<file path="src/rtl/fusion_pkg.sv">
// Shared constants and encodings for the fusion front end: fetch queue and fusion decoder.
package fusion_pkg;

   localparam logic [31:0] NOP_INSTR = 32'h0000_0013;
   localparam int unsigned PC_STEP   = 4;

   // Pair classification produced by the fusion decoder from a sequential slot0/slot1 window.
   typedef enum logic [1:0] {
      FUSE_NONE       = 2'b00,
      FUSE_LUI_ADDI   = 2'b01,
      FUSE_AUIPC_JALR = 2'b10,
      FUSE_LOAD_ALU   = 2'b11
   } fuse_type_e;

endpackage

</file>
<file path="src/rtl/fusion_fetch_queue_if.sv">
// Fetch-queue bus: fetch push side, decode retire side and the two-entry decode window.
interface fusion_fetch_queue_if #(
   parameter int DEPTH = 4,
   parameter int XLEN  = 32
);
   localparam int CNT_W = $clog2(DEPTH) + 1;

   logic             in_valid;
   logic             in_ready;
   logic [XLEN-1:0]  pc_in;
   logic [XLEN-1:0]  instr_in;
   logic [1:0]       consume;
   logic             flush;
   logic             slot0_valid;
   logic [XLEN-1:0]  slot0_pc;
   logic [XLEN-1:0]  slot0_instr;
   logic             slot1_valid;
   logic [XLEN-1:0]  slot1_pc;
   logic [XLEN-1:0]  slot1_instr;
   logic             slot1_seq;
   logic [CNT_W-1:0] count;

   // Master drives fetch and decode controls; slave is the queue itself.
   modport master (
      output in_valid, pc_in, instr_in, consume, flush,
      input  in_ready, slot0_valid, slot0_pc, slot0_instr,
             slot1_valid, slot1_pc, slot1_instr, slot1_seq, count
   );

   modport slave (
      input  in_valid, pc_in, instr_in, consume, flush,
      output in_ready, slot0_valid, slot0_pc, slot0_instr,
             slot1_valid, slot1_pc, slot1_instr, slot1_seq, count
   );

endinterface

</file>
<file path="src/rtl/fusion_fetch_queue_mem.sv">
// DEPTH-entry register array: one synchronous write port, two asynchronous read ports.
module fusion_fetch_queue_mem #(
   parameter int DEPTH = 4,
   parameter int WIDTH = 64,
   localparam int PTR_W = $clog2(DEPTH)
) (
   input  logic             clk,
   input  logic             we,
   input  logic [PTR_W-1:0] waddr,
   input  logic [WIDTH-1:0] wdata,
   input  logic [PTR_W-1:0] raddr0,
   input  logic [PTR_W-1:0] raddr1,
   output logic [WIDTH-1:0] rdata0,
   output logic [WIDTH-1:0] rdata1
);

   logic [WIDTH-1:0] mem [DEPTH];

   // NOTE: storage is deliberately not reset; count gates every read, so stale contents are never observed.
   always_ff @(posedge clk) begin
      if (we) begin
         mem[waddr] <= wdata;
      end
   end

   assign rdata0 = mem[raddr0];
   assign rdata1 = mem[raddr1];

endmodule

</file>
<file path="src/rtl/fusion_fetch_queue.sv">
// Fetch-to-fusion-decode instruction queue presenting the two oldest entries as a decode window.
module fusion_fetch_queue
   import fusion_pkg::*;
#(
   parameter int DEPTH = 4,
   parameter int XLEN  = 32
) (
   input logic                clk,
   input logic                rst,
   fusion_fetch_queue_if.slave bus
);

   localparam int PTR_W = $clog2(DEPTH);
   localparam int CNT_W = PTR_W + 1;

   logic [PTR_W-1:0]  wr_ptr_q;
   logic [PTR_W-1:0]  rd_ptr_q;
   logic [CNT_W-1:0]  count_q;

   logic              enq;
   logic [CNT_W-1:0]  cons_req;
   logic [CNT_W-1:0]  eff;
   logic [2*XLEN-1:0] rdata0;
   logic [2*XLEN-1:0] rdata1;
   logic              v0;
   logic              v1;

   // Registered count only: a full queue holds off fetch for a cycle even while decode drains.
   assign bus.in_ready = (count_q != CNT_W'(DEPTH));
   assign enq          = bus.in_valid & bus.in_ready;

   // NOTE: every always_comb output is assigned on every path, so no latch can be inferred.
   always_comb begin
      cons_req = (bus.consume == 2'd3) ? CNT_W'(2) : CNT_W'(bus.consume);
      eff      = (cons_req > count_q) ? count_q : cons_req;
   end

   // NOTE: sequential state uses non-blocking assignments so all registers update from pre-edge values.
   always_ff @(posedge clk) begin
      if (rst || bus.flush) begin
         wr_ptr_q <= '0;
         rd_ptr_q <= '0;
         count_q  <= '0;
      end else begin
         wr_ptr_q <= wr_ptr_q + PTR_W'(enq);
         rd_ptr_q <= rd_ptr_q + PTR_W'(eff);
         count_q  <= count_q + CNT_W'(enq) - eff;
      end
   end

   fusion_fetch_queue_mem #(
      .DEPTH (DEPTH),
      .WIDTH (2*XLEN)
   ) u_mem (
      .clk    (clk),
      .we     (enq & ~bus.flush & ~rst),
      .waddr  (wr_ptr_q),
      .wdata  ({bus.pc_in, bus.instr_in}),
      .raddr0 (rd_ptr_q),
      .raddr1 (rd_ptr_q + PTR_W'(1)),
      .rdata0 (rdata0),
      .rdata1 (rdata1)
   );

   assign v0 = (count_q >= CNT_W'(1));
   assign v1 = (count_q >= CNT_W'(2));

   // Invalid slots show pc 0 and a NOP so decode can never act on stale storage.
   assign bus.slot0_valid = v0;
   assign bus.slot0_pc    = v0 ? rdata0[2*XLEN-1:XLEN] : '0;
   assign bus.slot0_instr = v0 ? rdata0[XLEN-1:0]      : XLEN'(NOP_INSTR);
   assign bus.slot1_valid = v1;
   assign bus.slot1_pc    = v1 ? rdata1[2*XLEN-1:XLEN] : '0;
   assign bus.slot1_instr = v1 ? rdata1[XLEN-1:0]      : XLEN'(NOP_INSTR);
   assign bus.slot1_seq   = v0 & v1 &
                            (rdata1[2*XLEN-1:XLEN] == rdata0[2*XLEN-1:XLEN] + XLEN'(PC_STEP));
   assign bus.count       = count_q;

endmodule
</file>
<file path="src/flat_wrapper.sv">
// flat-port wrapper written by rule: the top's interface ports become plain ports
module fusion_fetch_queue_flat import fusion_pkg::*;
#(
   parameter int DEPTH = 4,
   parameter int XLEN  = 32
)
  (clk, rst, bus_in_valid, bus_pc_in, bus_instr_in, bus_consume, bus_flush, bus_in_ready, bus_slot0_valid, bus_slot0_pc, bus_slot0_instr, bus_slot1_valid, bus_slot1_pc, bus_slot1_instr, bus_slot1_seq, bus_count);
  fusion_fetch_queue_if #(.DEPTH(DEPTH), .XLEN(XLEN)) bus_i ();
  input logic clk;
  input logic rst;
  input wire logic [$bits(bus_i.in_valid)-1:0] bus_in_valid;
  input wire logic [$bits(bus_i.pc_in)-1:0] bus_pc_in;
  input wire logic [$bits(bus_i.instr_in)-1:0] bus_instr_in;
  input wire logic [$bits(bus_i.consume)-1:0] bus_consume;
  input wire logic [$bits(bus_i.flush)-1:0] bus_flush;
  output wire logic [$bits(bus_i.in_ready)-1:0] bus_in_ready;
  output wire logic [$bits(bus_i.slot0_valid)-1:0] bus_slot0_valid;
  output wire logic [$bits(bus_i.slot0_pc)-1:0] bus_slot0_pc;
  output wire logic [$bits(bus_i.slot0_instr)-1:0] bus_slot0_instr;
  output wire logic [$bits(bus_i.slot1_valid)-1:0] bus_slot1_valid;
  output wire logic [$bits(bus_i.slot1_pc)-1:0] bus_slot1_pc;
  output wire logic [$bits(bus_i.slot1_instr)-1:0] bus_slot1_instr;
  output wire logic [$bits(bus_i.slot1_seq)-1:0] bus_slot1_seq;
  output wire logic [$bits(bus_i.count)-1:0] bus_count;
  assign bus_i.in_valid = bus_in_valid;
  assign bus_i.pc_in = bus_pc_in;
  assign bus_i.instr_in = bus_instr_in;
  assign bus_i.consume = bus_consume;
  assign bus_i.flush = bus_flush;
  assign bus_in_ready = bus_i.in_ready;
  assign bus_slot0_valid = bus_i.slot0_valid;
  assign bus_slot0_pc = bus_i.slot0_pc;
  assign bus_slot0_instr = bus_i.slot0_instr;
  assign bus_slot1_valid = bus_i.slot1_valid;
  assign bus_slot1_pc = bus_i.slot1_pc;
  assign bus_slot1_instr = bus_i.slot1_instr;
  assign bus_slot1_seq = bus_i.slot1_seq;
  assign bus_count = bus_i.count;
  fusion_fetch_queue #(.DEPTH(DEPTH), .XLEN(XLEN)) u_core (.clk(clk), .rst(rst), .bus(bus_i));
endmodule
</file>
<file path="config.mk">
export PLATFORM = asap7
export DESIGN_NAME = fusion_fetch_queue_flat
export DESIGN_NICKNAME = d
export VERILOG_FILES = /design/src/rtl/fusion_pkg.sv /design/src/rtl/fusion_fetch_queue_if.sv /design/src/rtl/fusion_fetch_queue_mem.sv /design/src/rtl/fusion_fetch_queue.sv /design/src/flat_wrapper.sv
export SDC_FILE = /design/constraint.sdc
export NUM_CORES = 1
export LEC_CHECK = 0
export BUFFER_PORTS_ARGS = -buffer_cell BUFx2_ASAP7_75t_R
export CORE_UTILIZATION = 50
export CORNER = WC
export CTS_CLUSTER_DIAMETER = 10
export CTS_CLUSTER_SIZE = 25
export DETAILED_ROUTE_END_ITERATION = 10
export GPL_TIMING_DRIVEN = 1
export PLACE_DENSITY = 0.77
export RECOVER_POWER = 50
export SLEW_MARGIN = 20
export SYNTH_ARGS = -nofsm -noshare
export SYNTH_HDL_FRONTEND = slang
export SYNTH_HIERARCHICAL = 1
export SYNTH_MINIMUM_KEEP_SIZE = 0
export SYNTH_SLANG_ARGS = --single-unit
</file>
<file path="constraint.sdc">
# times in ps, capacitances in fF
create_clock -name clk -period 780 [get_ports clk]
set_input_delay 78 -clock clk [delete_from_list [all_inputs] [get_ports clk]]
set_output_delay 78 -clock clk [all_outputs]
set_load 10 [all_outputs]
</file>
<file path="asap7_excerpts/config.mk">
# Some lines of asap7/config.mk
# The design's config.mk overrides what is set with ?=.
export DONT_USE_CELLS          = *x1p*_ASAP7* *xp*_ASAP7*
export DONT_USE_CELLS          += SDF* ICG*
export PLACE_DENSITY ?= 0.60
export MIN_ROUTING_LAYER       ?= M2
export MIN_CLK_ROUTING_LAYER   ?= M4
export MAX_ROUTING_LAYER       ?= M7
</file>
<file path="asap7_excerpts/tech.lef">
# Some lines of asap7/lef/asap7_tech_1x_201209.lef
LAYER M2
  TYPE ROUTING ;
  DIRECTION HORIZONTAL ;
  WIDTH 0.018 ;
  PITCH 0.045 0.036 ;
END M2
LAYER M3
  TYPE ROUTING ;
  DIRECTION VERTICAL ;
  PITCH 0.036 ;
  WIDTH 0.018 ;
END M3
LAYER M4
  TYPE ROUTING ;
  DIRECTION HORIZONTAL ;
  PITCH 0.048 ;
  WIDTH 0.024 ;
END M4
LAYER M5
  TYPE ROUTING ;
  DIRECTION VERTICAL ;
  PITCH 0.048 ;
  WIDTH 0.024 ;
END M5
LAYER M6
  TYPE ROUTING ;
  DIRECTION HORIZONTAL ;
  PITCH 0.064 ;
  WIDTH 0.032 ;
END M6
LAYER M7
  TYPE ROUTING ;
  DIRECTION VERTICAL ;
  PITCH 0.064 ;
  WIDTH 0.032 ;
  TYPE ROUTING ;
  DIRECTION VERTICAL ;
END M7
# Some lines of asap7/lef/asap7sc7p5t_28_R_1x_220121a.lef
SITE asap7sc7p5t
  CLASS CORE ;
  SIZE 0.054 BY 0.270 ;
END asap7sc7p5t
</file>
<file path="asap7_excerpts/setRC.tcl">
# Some lines of asap7/setRC.tcl
# kohm/um and fF/um, for estimates until the routed wires are extracted.
set_layer_rc -layer M2 -resistance 4.62311E-02 -capacitance 1.84542E-01
set_layer_rc -layer M3 -resistance 3.63251E-02 -capacitance 1.53955E-01
set_layer_rc -layer M4 -resistance 2.03083E-02 -capacitance 1.89434E-01
set_layer_rc -layer M5 -resistance 1.93005E-02 -capacitance 1.71593E-01
set_layer_rc -layer M6 -resistance 1.18619E-02 -capacitance 1.76146E-01
set_layer_rc -layer M7 -resistance 1.25311E-02 -capacitance 1.47030E-01
set_wire_rc -signal -resistance 3.23151E-02 -capacitance 1.73323E-01
set_wire_rc -clock -resistance 5.13971E-02 -capacitance 1.44549E-01
</file>
<file path="asap7_excerpts/cells.lib">
/* Excerpt of the cell library that the flow read, with its values unchanged. Cells: for some kinds
   of gate, the type with the most instances after synthesis of run 1. Some cells of the worst setup
   path after layout of run 1 are included. Some of that path's arcs have their delay table, with
   only the index points near the path's slews and loads. Of an arc's conditions, only those that
   set its delay on the path are kept. The other tables are samples, cut to their first index
   points. Units and nominal conditions, the same in each file, are given once. Everything else is
   left out. */
/* asap7/lib/NLDM/asap7sc7p5t_AO_RVT_SS_nldm_211120.lib.gz */
library (asap7sc7p5t_AO_RVT_SS_nldm_211120) {
  delay_model : table_lookup;
  capacitive_load_unit (1,ff);
  leakage_power_unit : "1pW";
  time_unit : "1ps";
  voltage_unit : "1V";
  nom_temperature : 100;
  nom_voltage : 0.63;
  operating_conditions (PVT_0P63V_100C) {
    process : 1;
    temperature : 100;
    voltage : 0.63;
  }
  lu_table_template (delay_template_7x7_x1) {
    variable_1 : input_net_transition;
    variable_2 : total_output_net_capacitance;
  }
  cell (AO21x1_ASAP7_75t_R) {
    area : 0.08748;
    leakage_power () {
      value : 1595.57;
    }
    pin (Y) {
      direction : output;
      function : "(A1 * A2) + (B)";
      timing () {
        related_pin : "B";
        timing_sense : positive_unate;
        timing_type : combinational;
        when : "(!A1 * A2)";
        cell_fall (delay_template_7x7_x1) {
          index_1 ("10, 20, 40");
          index_2 ("1.44, 2.88");
          values ( \
            "37.1781, 45.1118", \
            "39.5338, 47.4676", \
            "44.2429, 52.202" \
          );
        }
      }
    }
    pin (A1) {
      direction : input;
      capacitance : 0.514506;
    }
    pin (A2) {
      direction : input;
      capacitance : 0.528252;
    }
    pin (B) {
      direction : input;
      capacitance : 0.529141;
    }
  }
}
/* asap7/lib/NLDM/asap7sc7p5t_INVBUF_RVT_SS_nldm_220122.lib.gz */
library (asap7sc7p5t_INVBUF_RVT_SS_nldm_211120) {
  cell (INVx1_ASAP7_75t_R) {
    area : 0.04374;
    leakage_power () {
      value : 707.158;
    }
    pin (Y) {
      direction : output;
      function : "!A";
    }
    pin (A) {
      direction : input;
      capacitance : 0.578766;
    }
  }
}
/* asap7/lib/NLDM/asap7sc7p5t_OA_RVT_SS_nldm_211120.lib.gz */
library (asap7sc7p5t_OA_RVT_SS_nldm_211120) {
  lu_table_template (delay_template_7x7_x1) {
    variable_1 : input_net_transition;
    variable_2 : total_output_net_capacitance;
  }
  cell (OA21x2_ASAP7_75t_R) {
    area : 0.10206;
    pin (Y) {
      direction : output;
      function : "(A1 * B) + (A2 * B)";
      timing () {
        related_pin : "A2";
        timing_sense : positive_unate;
        timing_type : combinational;
        cell_rise (delay_template_7x7_x1) {
          index_1 ("5, 10, 20, 40");
          index_2 ("1.44, 2.88, 5.76");
          values ( \
            "29.5848, 35.3592, 45.4641", \
            "31.1378, 36.9426, 47.0642", \
            "34.4244, 40.1702, 50.2731", \
            "40.7443, 46.4653, 56.5357" \
          );
        }
      }
    }
    pin (A1) {
      direction : input;
      capacitance : 0.513005;
    }
    pin (A2) {
      direction : input;
      capacitance : 0.542924;
    }
    pin (B) {
      direction : input;
      capacitance : 0.531608;
    }
  }
}
/* asap7/lib/NLDM/asap7sc7p5t_SEQ_RVT_SS_nldm_220123.lib */
library (asap7sc7p5t_SEQ_RVT_SS_nldm_220123) {
  lu_table_template (delay_template_7x7) {
    variable_1 : input_net_transition;
    variable_2 : total_output_net_capacitance;
  }
  power_lut_template (passive_power_template_7x1) {
    variable_1 : input_transition_time;
  }
  cell (DFFHQNx1_ASAP7_75t_R) {
    area : 0.2916;
    leakage_power () {
      value : 3148.24;
    }
    pin (QN) {
      direction : output;
      function : "IQN";
    }
    pin (CLK) {
      direction : input;
      capacitance : 0.446638;
      internal_power () {
        when : "(!D * !QN)";
        fall_power (passive_power_template_7x1) {
          index_1 ("5, 10, 20");
          values ( \
            "0.451302, 0.449199, 0.445102" \
          );
        }
      }
    }
    pin (D) {
      direction : input;
      capacitance : 0.524726;
    }
    ff (IQN,IQNN) {
      clocked_on : "CLK";
      next_state : "!D";
    }
  }
  cell (DFFHQNx3_ASAP7_75t_R) {
    area : 0.32076;
    pin (QN) {
      direction : output;
      function : "IQN";
      timing () {
        related_pin : "CLK";
        timing_sense : non_unate;
        timing_type : rising_edge;
        cell_fall (delay_template_7x7) {
          index_1 ("20, 40");
          index_2 ("1.44, 2.88, 5.76");
          values ( \
            "106.925, 114.678, 127.128", \
            "113.859, 121.628, 134.066" \
          );
        }
      }
    }
    pin (CLK) {
      direction : input;
      capacitance : 0.447474;
    }
    pin (D) {
      direction : input;
      capacitance : 0.52504;
    }
    ff (IQN,IQNN) {
      clocked_on : "CLK";
      next_state : "!D";
    }
  }
}
/* asap7/lib/NLDM/asap7sc7p5t_SIMPLE_RVT_SS_nldm_211120.lib.gz */
library (asap7sc7p5t_SIMPLE_RVT_SS_nldm_211120) {
  lu_table_template (delay_template_7x7_x1) {
    variable_1 : input_net_transition;
    variable_2 : total_output_net_capacitance;
  }
  cell (AND5x2_ASAP7_75t_R) {
    area : 0.2916;
    pin (Y) {
      direction : output;
      function : "(A * B * C * D * E)";
      timing () {
        related_pin : "B";
        timing_sense : positive_unate;
        timing_type : combinational;
        cell_rise (delay_template_7x7_x1) {
          index_1 ("20, 40");
          index_2 ("5.76, 11.52, 23.04");
          values ( \
            "70.7819, 91.4716, 129.459", \
            "75.5357, 96.221, 134.218" \
          );
        }
      }
    }
    pin (A) {
      direction : input;
      capacitance : 0.930814;
    }
    pin (B) {
      direction : input;
      capacitance : 0.885103;
    }
    pin (C) {
      direction : input;
      capacitance : 0.912315;
    }
    pin (D) {
      direction : input;
      capacitance : 0.881985;
    }
    pin (E) {
      direction : input;
      capacitance : 0.86807;
    }
  }
  cell (NAND2x1_ASAP7_75t_R) {
    area : 0.08748;
    pin (Y) {
      direction : output;
      function : "(!A) + (!B)";
      timing () {
        related_pin : "B";
        timing_sense : negative_unate;
        timing_type : combinational;
        cell_fall (delay_template_7x7_x1) {
          index_1 ("40, 80, 160");
          index_2 ("0.72, 1.44, 2.88");
          values ( \
            "17.6222, 22.6604, 30.5918", \
            "22.5577, 29.4689, 40.4363", \
            "28.3729, 38.0318, 53.0942" \
          );
        }
      }
    }
    pin (A) {
      direction : input;
      capacitance : 0.924899;
    }
    pin (B) {
      direction : input;
      capacitance : 0.924444;
    }
  }
  cell (NOR2x1_ASAP7_75t_R) {
    area : 0.08748;
    leakage_power () {
      value : 1352.53;
    }
    pin (Y) {
      direction : output;
      function : "(!A * !B)";
    }
    pin (A) {
      direction : input;
      capacitance : 0.940205;
    }
    pin (B) {
      direction : input;
      capacitance : 0.955654;
    }
  }
  cell (XOR2x2_ASAP7_75t_R) {
    area : 0.16038;
    pin (Y) {
      direction : output;
      function : "(A * !B) + (!A * B)";
      timing () {
        related_pin : "B";
        timing_sense : negative_unate;
        timing_type : combinational;
        when : "A";
        cell_rise (delay_template_7x7_x1) {
          index_1 ("20, 40, 80");
          index_2 ("2.88, 5.76, 11.52");
          values ( \
            "59.2748, 69.5745, 88.6406", \
            "65.8999, 76.2168, 95.2754", \
            "75.7896, 86.1243, 105.15" \
          );
        }
      }
    }
    pin (A) {
      direction : input;
      capacitance : 0.847255;
    }
    pin (B) {
      direction : input;
      capacitance : 0.901156;
    }
  }
}
</file>
The excerpt's cells in the synthesized netlist of run 1
{"cell_type": "AO21x1", "count": 381, "total_area_um2": 33.330}
{"cell_type": "INVx1", "count": 277, "total_area_um2": 12.116}
{"cell_type": "DFFHQNx1", "count": 263, "total_area_um2": 76.691}
{"cell_type": "NOR2x1", "count": 198, "total_area_um2": 17.321}
{"cell_type": "NAND2x1", "count": 139, "total_area_um2": 12.160}
{"cell_type": "OA21x2", "count": 133, "total_area_um2": 13.574}
{"cell_type": "XOR2x2", "count": 23, "total_area_um2": 3.689}
{"cell_type": "AND5x2", "count": 3, "total_area_um2": 0.875}
{"cell_type": "other types (28)", "count": 757, "total_area_um2": 77.084}
{"cell_type": "all cells", "count": 2174, "total_area_um2": 246.839}

Slew, load and delay along the final worst setup path of run 1
With extracted wires. A load is pins plus wire; the timer also models wire resistance, so a delay can differ from the table's value at that load.
{"block": "layout_launch", "path_type": "reg2out", "launch_clock_arrival_ps": 117.8}
{"cell_type": "DFFHQNx3", "arc": "CLK to QN", "edges": "rise to fall", "wire_delay_in_ps": 0.0, "input_transition_ps": 24.6, "load_fF": 2.40, "cell_delay_ps": 113.7}
{"cell_type": "XOR2x2", "arc": "B to Y", "edges": "fall to rise", "wire_delay_in_ps": 0.2, "input_transition_ps": 49.5, "load_fF": 6.96, "cell_delay_ps": 82.1}
{"cell_type": "BUFx4f", "arc": "A to Y", "edges": "rise to rise", "wire_delay_in_ps": 0.9, "input_transition_ps": 59.9, "load_fF": 10.84, "cell_delay_ps": 52.7}
{"cell_type": "NAND2x1", "arc": "B to Y", "edges": "rise to fall", "wire_delay_in_ps": 3.0, "input_transition_ps": 48.5, "load_fF": 0.64, "cell_delay_ps": 18.0}
{"cell_type": "OA211x2", "arc": "B to Y", "edges": "fall to fall", "wire_delay_in_ps": 0.1, "input_transition_ps": 19.4, "load_fF": 0.63, "cell_delay_ps": 53.9}
{"cell_type": "AO21x1", "arc": "B to Y", "edges": "fall to fall", "wire_delay_in_ps": 0.1, "input_transition_ps": 20.2, "load_fF": 1.47, "cell_delay_ps": 39.7}
{"cell_type": "XOR2x2", "arc": "B to Y", "edges": "fall to rise", "wire_delay_in_ps": 0.1, "input_transition_ps": 24.6, "load_fF": 2.96, "cell_delay_ps": 60.9}
{"cell_type": "AND3x1", "arc": "C to Y", "edges": "rise to rise", "wire_delay_in_ps": 0.5, "input_transition_ps": 30.8, "load_fF": 0.77, "cell_delay_ps": 39.9}
{"cell_type": "OA21x2", "arc": "A2 to Y", "edges": "rise to rise", "wire_delay_in_ps": 0.1, "input_transition_ps": 20.6, "load_fF": 0.64, "cell_delay_ps": 31.4}
{"cell_type": "OA21x2", "arc": "A2 to Y", "edges": "rise to rise", "wire_delay_in_ps": 0.0, "input_transition_ps": 13.6, "load_fF": 1.65, "cell_delay_ps": 33.1}
{"cell_type": "AND5x2", "arc": "D to Y", "edges": "rise to rise", "wire_delay_in_ps": 0.3, "input_transition_ps": 20.6, "load_fF": 1.40, "cell_delay_ps": 61.6}
{"cell_type": "AND5x2", "arc": "B to Y", "edges": "rise to rise", "wire_delay_in_ps": 0.2, "input_transition_ps": 25.0, "load_fF": 1.18, "cell_delay_ps": 55.5}
{"cell_type": "BUFx6f", "arc": "A to Y", "edges": "rise to rise", "wire_delay_in_ps": 0.1, "input_transition_ps": 23.6, "load_fF": 10.58, "cell_delay_ps": 35.5}
{"block": "layout_path_end", "arrival_time_ps": 803.4, "t_required_ps": 702.0, "path_slack_ps": -101.4}

==> results of run 1 <==
## per-layer routing
layer  wire (µm)  vias up  track usage [%]
M1             -     7698                -
M2          2360    10600             29.4
M3          3200     1413             26.7
M4           659      149             2.09
M5           144        2             1.92
M6             0        0                0
M7             0        -                0
## timing repair
action / in CTS / in global routing
setup buffers: 3 / 5
hold endpoints to repair: 57 / 4
resized for setup: 45 / 12
setup endpoints to repair: 35 / 48
pin swaps: 1 / 2
hold buffers: 57 / 4
cloned: 1 / 3
## area by class of cell
class	instances	area, µm²
fillers	2478	212
multi-input cells	1445	141
flip-flops and latches	263	76.7
repair buffers	384	31.6
inverters	277	12.5
well taps	162	4.72
clock buffers	17	4.52
clock inverters	5	1.02
repair inverters	1	0.0875
## power breakdown
group / internal (mW) / switching [mW] / total (mW) / leakage [nW]
clock: 0.0987 / 0.111 / 0.210 / 107
sequential: 0.405 / 0.0420 / 0.448 / 795
combinational: 0.303 / 0.325 / 0.631 / 2850
total: 0.806 / 0.478 / 1.29 / 3750
## layout by cell type (no fill, tap or decap), types with 15 or more instances in the layout
cell type / count
BUFx3: 15
XNOR2x2: 27
AND3x1: 18
OA211x2: 131
XOR2x2: 23
NAND2x1: 139
DFFHQNx1: 262
OA21x2: 133
AND4x1: 76
OR3x1: 69
INVx1: 268
AND2x2: 133
AO21x1: 381
OR4x1: 64
NOR2x1: 198
BUFx2: 339
## sequential cells by signal, summed over array words and instances (netlist names)
signal,count
u_core/bus.count,3
u_core/wr_ptr_q,2
u_core/u_mem/mem,256
u_core/rd_ptr_q,2
## logic make-up after synthesis
family | after synthesis | synth area share, %
DFF | 263 | 31.1
buffers and inverters | 466 | 12.1
xor gates and xnor gates | 52 | 3.39
AOI/OAI and AO/OA | 669 | 26.5
and+or+nand+nor | 723 | 26.9
adders and majority gates | 1 | 0.0827
## worst paths after layout
kind | to | slack (ps) | cells after the start
max reg2reg | u_core/u_mem/mem[3][10] | 23 | 9
min reg2reg | u_core/u_mem/mem[0][25] | 105 | 2
min | u_core/u_mem/mem[3][47] | 7 | 2
max | bus_slot1_seq | -101 | 12
## stage by stage
step / utilization, % / setup WS [ps] / TNS [ps] / total power [mW] / instance area (µm²)
floorplan: - / 0.000555 / 0 / 0.970 / 247
finish: 56.1 / -101 / -101 / 1.29 / 272
global placement: 53.4 / -2.53 / -2.53 / 1.06 / 258
global route: 56.1 / -119 / -300 / 1.32 / 272
detailed placement: 53.4 / -9.62 / -25.1 / 1.07 / 258
CTS: 55.8 / -95.4 / -1190 / 1.28 / 270
==> metrics.md, run 1 <==
| Metric | Value |
|---|---|
| Lkg Pwr | `between 3000 and 4000 nW` |
| Clock Skew | `around 11 ps` |
| Top FF cell, synth | `DFFHQNx1` |
| Top cells by count, synth | `381 x AO21x1, 277 x INVx1, 263 x DFFHQNx1, 198 x NOR2x1, 139 x NAND2x1` |
| Status | `finished with violations` |
| CP startpoint kind | `register` |
| Post-synth top area share | `approximately 31%` |
| Yosys reg bits | `between 200 and 300` |
| Core area | `between 400 and 500 µm²` |
| Core Rows | `81` |
| Syn Nets | `2245` |
| Worst EP required | `roughly 700 ps` |
| Setup CP Type | `register to output port` |
| Failing checks | `slew limit, setup timing` |
| Chip height | `around 24 µm` |
| First-pass GRT wire length | `~9.5 mm` |
| Final Wtd Congestion | `approximately 0.57` |
| Worst Path Buf+Inv | `2` |
| Vias | `between 15000 and 20000` |
| RSZ-0062 raised after global routing | `true` |
| Synthesized instance count | `2174` |
| Worst min path class | `input port to register` |
| Sink Count | `between 200 and 300` |
| Period utilisation layout | `113%` |
| Post-route DRC | `0` |
| Setup crit start | `u_core/rd_ptr_q[0]` |
| Crit path DAT | `approximately 800 ps` |
| Post-synthesis cell type count | `36` |
| CP top delay family | `simple AND/OR/NAND/NOR gates` |
| Nets | `between 2000 and 2500` |
| Max Cap Violations | `0` |
| Max clock buf depth | `3` |
| Total count of hold-check failures in the final report | `0` |
| Final setup fails | `1` |
| PnR worst setup slack | `-101 ps` |
| PortBufs | `approximately 200` |
| Crit-path slowest cell | `DFFHQNx3` |
| Seq/Total Area, Yosys | `between 30% and 40%` |
| Mean post-synth cell area | `0.114 µm²` |
| Clock Pin Slew Worst Setup and Hold Paths | `~25 ps` |
| Final antenna-violating net count | `0` |
| Hold Crit Start | `bus_pc_in[15]` |
| Area of the die | `587 µm²` |
| Fin Hold WS | `6.83 ps` |
| Largest stage delay, worst path | `114 ps` |
| Crit-path cells | `XOR2x2 > BUFx4f > NAND2x1 > OA211x2 > AO21x1 > XOR2x2 > AND3x1 > OA21x2 > OA21x2 > AND5x2 > AND5x2 > BUFx6f` |
| Antenna diode count | `0` |
| Total power density per cell area | `~4700 mW/mm²` |
| Largest net degree at the start of global routing | `77` |
| Vias per inst | `just under 8` |
| First drt pass iteration count | `4` |
| Max H-tree Level | `1` |
| Initial core utilization | `51.0%` |
| Drt first-iter violations | `~430` |
| Placed cell count | `between 2000 and 2500` |
| Max Clk Rate | `1130 MHz` |
| Cell taking the most area after synthesis | `DFFHQNx1` |
| Syn. warnings | `34` |
| Finished Layout Cells | `2554` |
| Largest cells by area after synthesis | `DFFHQNx1 31%, AO21x1 14%, NOR2x1 7.0%, OA211x2 6.2%, OA21x2 5.5%` |
| Fin crit period | `slightly below 900 ps` |
| GRT overflow | `0` |
| Slew @ Worst Pin | `about 390 ps` |
| Post-synth ARST share | `0%` |
| Rel. slew slack | `-20.8%` |
| Root Buffer | `BUFx8` |
| Routed length per instance | `roughly 2.5 µm` |
| DP HPWL | `around 4.1 mm` |
| Crit path capture type | `output port` |
| Routed WL | `6.36 mm` |
| Worst-path fanout max | `13` |
| Maximum VDD drop | `~1.8 mV` |
| Vias in the first global route | `approximately 18000` |
| Post-Syn Area | `247 µm²` |
| Cts bufs inserted | `15` |
| CTS tree | `done` |
| IO Pins | `approximately 210` |
| Max-slew violations | `roughly 70` |
| GRT Total Usage | `between 10% and 20%` |
| Area growth from synthesis to layout | `10.1%` |
| Most common cell in the netlist | `AO21x1` |
| Chip width | `roughly 24 µm` |
| Share of cells above drive strength 1 | `37.4%` |
| Clk Latency, worst-skew pair | `between 100 and 150 ps` |
| Reg2reg start | `u_core/bus.count[1]` |
(Power assumes the default switching activity.)
==> run 2: changes to the inputs <==
==> constraint.sdc (replaced) <==
# times in ps, capacitances in fF
create_clock -name clk -period 780 [get_ports clk]
set_input_delay 78 -clock clk [delete_from_list [all_inputs] [get_ports clk]]
set_output_delay 78 -clock clk [all_outputs]
set_load 1 [all_outputs]
==> run 2 against run 1 <==
The flow still finishes with violations (slew limit, setup timing). Final area fell by 0.49%. Clock skew rose by 1.6 ps. Critical endpoint unchanged. Largest power group unchanged. First-iteration DRC count rose by 1.9%. Largest cell class unchanged.
==> metrics.md, run 2 (synthesized netlist as in run 1, its figures left out) <==
| Metric | Value |
|---|---|
| Max Cap Violations | `0 (unchanged)` |
| Fin Hold WS | `18.9 ps (+12.1 ps)` |
| Status | `finished with violations` |
| PnR worst setup slack | `-98.2 ps (+3.15 ps)` |
| First drt pass iteration count | `4 (unchanged)` |
| Max clock buf depth | `3 (unchanged)` |
| CP startpoint kind | `register` |
| Crit path capture type | `output port` |
| Lkg Pwr | `3700 nW (-1.4%)` |
| Filler Cell Count | `2628 (+6.1%)` |
| Clock Pin Slew Worst Setup and Hold Paths | `28 ps (+4 ps)` |
| Cts bufs inserted | `17 (+2)` |
| Initial core utilization | `51.0% (unchanged)` |
| PortBufs | `204 (unchanged)` |
| DP HPWL | `4.10 mm (-0.69%)` |
| Sink Count | `263 (unchanged)` |
| Area of the die | `587 µm² (unchanged)` |
| Routed length per instance | `2.52 µm (+1.2%)` |
| Slew @ Worst Pin | `481 ps (+94.6 ps)` |
| Crit path DAT | `800 ps (-3 ps)` |
| Biggest register | `u_core/u_mem/mem` |
| Rel. slew slack | `-50.4% (-30 points)` |
| Clock Skew | `12.4 ps (+1.61 ps)` |
| CTS tree | `done` |
| Drt first-iter violations | `436 (+1.9%)` |
| Total count of hold-check failures in the final report | `0 (unchanged)` |
| Max FFs per register | `256 (unchanged)` |
| Chip height | `24.2 µm (unchanged)` |
| Pre-CTS setup slack | `6.92 ps (+16.5 ps)` |
| Final setup fails | `198 (+197)` |
| Setup TNS | `-5852 ps (-5750 ps)` |
| Worst EP required | `702 ps (about the same)` |
| Period utilisation layout | `113% (-0.40 points)` |
| RSZ-0062 raised after global routing | `true` |
| Max-slew violations | `33 (-51%)` |
| Total power density per cell area | `4560 mW/mm² (-3.7%)` |
| R2r setup slk | `-69 ps (-91 ps)` |
| Routed WL | `6.38 mm (+0.20%)` |
| Failing checks | `slew limit, setup timing` |
| First-pass GRT wire length | `9.63 mm (+1.8%)` |
| Share of cells above drive strength 1 | `36.8% (-0.58 points)` |
| Core Rows | `81 (unchanged)` |
| Final Wtd Congestion | `0.577 (+0.96%)` |
| Nets | `2429 (-1.2%)` |
| Largest net degree at the start of global routing | `78 (+1.3%)` |
| Setup CP Type | `register to output port` |
| Vias in the first global route | `18100 (+1.6%)` |
| Core area | `484 µm² (unchanged)` |
| Antenna diode count | `0 (unchanged)` |
| Max Clk Rate | `1140 MHz (+0.36%)` |
| Max H-tree Level | `1 (unchanged)` |
| Finished Layout Cells | `2529 (-0.98%)` |
| GRT overflow | `0 (unchanged)` |
| Worst-path fanout max | `5 (-8)` |
| GRT Total Usage | `12.6% (+0.19 points)` |
| Root Buffer | `BUFx8` |
| Most common cell after layout, fill and taps aside | `AO21x1` |
| Vias | `19900 (-0.13%)` |
| Final antenna-violating net count | `0 (unchanged)` |
| Worst min path class | `input port to register` |
| Maximum VDD drop | `1.96 mV (+9.0%)` |
| Area growth from synthesis to layout | `9.57%` |
| Vias per inst | `7.85 (+0.86%)` |
| Chip width | `24.2 µm (unchanged)` |
| Clk Latency, worst-skew pair | `123 ps (+4 ps)` |
| Placed cell count | `2430 (-1.1%)` |
| Post-route DRC | `0 (unchanged)` |
| Commonest cells after routing, fill and taps aside | `380 x AO21x1, 314 x BUFx2, 268 x INVx1` |
| IO Pins | `205 (unchanged)` |
| Fin crit period | `878 ps (-3.15 ps)` |
## run 2: changes by cell type in the layout (fill, tap and decap cells not counted), sizes merged
cell,previous run,this run
BUF,401,374
CKINVDC,2,3
INV,281,282
## run 2: worst max-delay path, stage by stage (launching register included)
cell,delay [ps]
DFFHQNx3,122
XOR2x2,79
BUFx2,44
NAND2x1,14
OA211x2,53
AO21x1,47
XOR2x2,47
XNOR2x2,43
OA211x2,38
AND4x2,56
AND5x2,52
AND5x2,53
BUFx3,28
## run 2: layout make-up
type                    count  area (µm²)  share of cell area [%]
inverters                 277        12.4                    4.58
clock buffers              20        5.73                    2.12
well taps                 162        4.72                    1.75
flip-flops and latches    263        76.7                    28.4
clock inverters             8        1.68                   0.620
multi-input cells        1445         140                    51.9
repair buffers            354        28.8                    10.6
## run 2: timing repair
action,4_1_cts,5_1_grt
pin swaps,1,1
setup endpoints to repair,25,31
hold buffers,64,0
endpoints found under the hold margin,64,0
setup buffers,3,2
resized for setup,15,12
## run 2: through the flow
| stage | power (mW) | util (%) | cell area (µm²) |
|---|---|---|---|
| floorplan | 0.881 | - | 247 |
| global placement | 0.967 | 52.9 | 256 |
| detailed placement | 0.975 | 53.0 | 257 |
| CTS | 1.23 | 55.6 | 269 |
| global route | 1.27 | 55.9 | 270 |
| finish | 1.23 | 55.9 | 270 |
## run 2: worst paths after layout
| check | from | end | cells after the start |
|---|---|---|---|
| worst max register to register | u_core/bus.count[1] | u_core/u_mem/mem[3][42] | 9 |
| worst min-delay path | bus_instr_in[20] | u_core/u_mem/mem[3][20] | 3 |
| worst max-delay path | u_core/rd_ptr_q[0] | bus_slot1_seq | 12 |
| worst min register to register | u_core/u_mem/mem[0][23] | u_core/u_mem/mem[0][23] | 2 |
## run 2: per-layer routing
metal,vias to the layer above,wire (µm),share of wire (%),global-route usage [%]
M1,7644,-,-,-
M2,10600,2340,37,29.5
M3,1467,3160,50,26.9
M4,168,695,11,2.31
M5,0,182,2.9,2.33
M6,0,0,0,0
M7,-,0,0,0
## run 2: power by group
group          switching [mW]  internal (mW)
registers              0.0419          0.405
logic                   0.235          0.293
clock network           0.126          0.130
total                   0.402          0.828
==> run 3: changes to the inputs <==
==> constraint.sdc (replaced) <==
# times in ps, capacitances in fF
create_clock -name clk -period 780 [get_ports clk]
set_input_delay 39 -clock clk [delete_from_list [all_inputs] [get_ports clk]]
set_output_delay 39 -clock clk [all_outputs]
set_load 1 [all_outputs]
==> run 3 against run 2 <==
The flow still finishes with violations (slew limit, setup timing). Worst hold slack got worse by 14 ps. First-iteration DRC count rose by 3.7%. Sequential power barely moved. Clock power rose by 2%. Utilization rose by 2.3 points. Highest routed layer unchanged.
==> metrics.md, run 3 (synthesized netlist as in run 1, its figures left out) <==
| Metric | Value |
|---|---|
| Crit-path slowest cell | `DFFHQNx3` |
| Fin crit period | `845 ps (-33.5 ps)` |
| Worst EP required | `741 ps (+39 ps)` |
| M3 wire len | `3.26 mm (+3.2%)` |
| Vias per inst | `7.80 (-0.67%)` |
| Post-route DRC | `0 (unchanged)` |
| P_sw | `406 µW (+0.94%)` |
| Total count of hold-check failures in the final report | `0 (unchanged)` |
| Clk Latency, worst-skew pair | `122 ps (about the same)` |
| Routed length per instance | `2.50 µm (-1.0%)` |
| M4 wire length | `764 µm (+9.9%)` |
| Max H-tree Level | `1 (unchanged)` |
| Initial core utilization | `51.0% (unchanged)` |
| Area growth from synthesis to layout | `14.1%` |
| Maximum VDD drop | `2.03 mV (+3.6%)` |
| CTS tree | `done` |
| Clock Skew | `11.5 ps (-0.819 ps)` |
| Vias | `20500 (+3.3%)` |
| IO Pins | `205 (unchanged)` |
| GRT Total Usage | `12.8% (+0.18 points)` |
| Most common cell after layout, fill and taps aside | `BUFx2` |
| Max Cap Violations | `0 (unchanged)` |
| Final setup fails | `44 (-78%)` |
| Pre-CTS setup slack | `31.7 ps (+24.8 ps)` |
| Crit-path cells | `XOR2x2 > BUFx6f > NAND2x1 > OA211x2 > AO21x1 > XOR2x2 > XNOR2x2 > OA211x2 > AND4x2 > AND5x2 > AND5x2 > BUFx3` |
| Pint | `847 µW (+2.3%)` |
| Drt first-iter violations | `452 (+3.7%)` |
| Setup TNS | `-321 ps (+5531 ps)` |
| Vias in the first global route | `18500 (+2.2%)` |
| Worst-path fanout max | `7 (+2)` |
| First-pass GRT wire length | `9.77 mm (+1.5%)` |
| Period utilisation layout | `108% (-4.3 points)` |
| Clk network pwr share | `20.8% (about the same)` |
| Max clock buf depth | `3 (unchanged)` |
| Max FFs per register | `256 (unchanged)` |
| PortBufs | `204 (unchanged)` |
| CP top delay family | `simple AND/OR/NAND/NOR gates` |
| GRT overflow | `0 (unchanged)` |
| Max-slew violations | `105 (+220%)` |
| Status | `finished with violations` |
| Final Util | `58.2% (+2.3 points)` |
| Sequential share of power | `35.6% (-0.7 points)` |
| Biggest register | `u_core/u_mem/mem` |
| Wire length on M2 | `2.35 mm (+0.56%)` |
| Share of cells above drive strength 1 | `39.8% (+3.0 points)` |
| Chip height | `24.2 µm (unchanged)` |
| Antenna diode count | `0 (unchanged)` |
| Setup CP Type | `register to output port` |
| Switching share of total power | `32.3% (-0.29 points)` |
| Worst min path class | `input port to register` |
| Slew @ Worst Pin | `373 ps (-109 ps)` |
| CP startpoint kind | `register` |
| Core Rows | `81 (unchanged)` |
| Filler Cell Count | `2502 (-4.8%)` |
| Pwr Total | `1.26 mW (+1.8%)` |
| Finished Layout Cells | `2629 (+4.0%)` |
| Placed cell count | `2416 (-0.58%)` |
| DP HPWL | `4.10 mm (about the same)` |
| Root Buffer | `BUFx8` |
| Failing checks | `slew limit, setup timing` |
| Register area | `76.7 µm² (unchanged)` |
| Core area | `484 µm² (unchanged)` |
| Final antenna-violating net count | `0 (unchanged)` |
| RSZ-0062 raised after global routing | `true` |
| Chip width | `24.2 µm (unchanged)` |
| Crit path capture type | `output port` |
| Final Wtd Congestion | `0.573 (-0.73%)` |
| Gate power share | `43.6% (+0.6 points)` |
| Commonest cells after routing, fill and taps aside | `394 x BUFx2, 371 x AO21x1, 269 x INVx1` |
| Rel. slew slack | `-16.5% (+34 points)` |
| Clock Pin Slew Worst Setup and Hold Paths | `26 ps (-2 ps)` |
| Cts bufs inserted | `17 (unchanged)` |
| Crit path DAT | `806 ps (+5 ps)` |
| Largest net degree at the start of global routing | `90 (+15%)` |
| First drt pass iteration count | `4 (unchanged)` |
| Area of the die | `587 µm² (unchanged)` |
| Max Clk Rate | `1180 MHz (+4.0%)` |
| Lkg Pwr | `3990 nW (+7.9%)` |
| Total power density per cell area | `4460 mW/mm² (-2.2%)` |
| Multi-input logic area | `141 µm² (+0.47%)` |
| Largest stage delay, worst path | `123 ps (about the same)` |
| Worst Path Buf+Inv | `2 (unchanged)` |
| Routed WL | `6.56 mm (+2.9%)` |
| PnR worst setup slack | `-64.7 ps (+33.5 ps)` |
| Sink Count | `263 (unchanged)` |
| Nets | `2530 (+4.2%)` |
-- run 3: repair_timing --
action | CTS | global route
pin swaps | 9 | 5
gates cloned | 2 | 6
setup buffers | 18 | 15
endpoints found under the setup margin | 23 | 9
hold endpoints to repair | 260 | 4
gates resized for setup | 38 | 11
hold buffers | 135 | 4
-- run 3: tightest hold or removal path, cell delays in order --
cell and delay [ps]:
BUFx2 24, BUFx2 32, AND4x1 27, AO21x1 26
-- run 3: routing by layer --
metal,share of wire (%),GRT usage [%],vias to the layer above
M4,12,2.53,164
M2,36,29.5,10900
M1,-,-,7846
M6,0,0,0
M3,50,27.6,1605
M7,0,0,-
M5,2.8,2.26,0
-- run 3: per-stage QoR --
| step | instance area (µm²) | hold WS, ps |
|---|---|---|
| global route | 282 | 0.265 |
| finish | 282 | 4.83 |
| detailed placement | 256 | 84.8 |
| floorplan | 247 | 51.7 |
| CTS | 277 | 0.304 |
| global placement | 255 | 84.3 |
-- run 3: power groups by stage --
| stage | combinational [mW] | clock, mW | sequential, mW |
|---|---|---|---|
| after detailed placement | 0.509 | 0 | 0.458 |
| final | 0.547 | 0.261 | 0.448 |
| after global routing | 0.570 | 0.272 | 0.451 |
| after global placement | 0.503 | 0 | 0.457 |
| after floorplan | 0.429 | 0 | 0.452 |
| after CTS | 0.532 | 0.262 | 0.448 |
-- run 3: layout make-up --
class                   count  share of cell area, %
multi-input cells        1445                   50.1
clock buffers              21                   2.15
inverters                 277                   4.40
clock inverters             6                  0.714
flip-flops and latches    263                   27.2
repair buffers            455                   13.7
well taps                 162                   1.68
-- run 3: path summary, 6_finish.rpt --
path / start / to / slack [ps] / depth (start not counted)
hold reg to reg: u_core/u_mem/mem[0][16] / u_core/u_mem/mem[0][16] / 105 / 2
setup / recovery: u_core/rd_ptr_q[0] / bus_slot1_seq / -65 / 12
hold / removal: bus_pc_in[6] / u_core/u_mem/mem[1][38] / 5 / 4
setup reg to reg: u_core/bus.count[1] / u_core/u_mem/mem[3][52] / -12 / 9
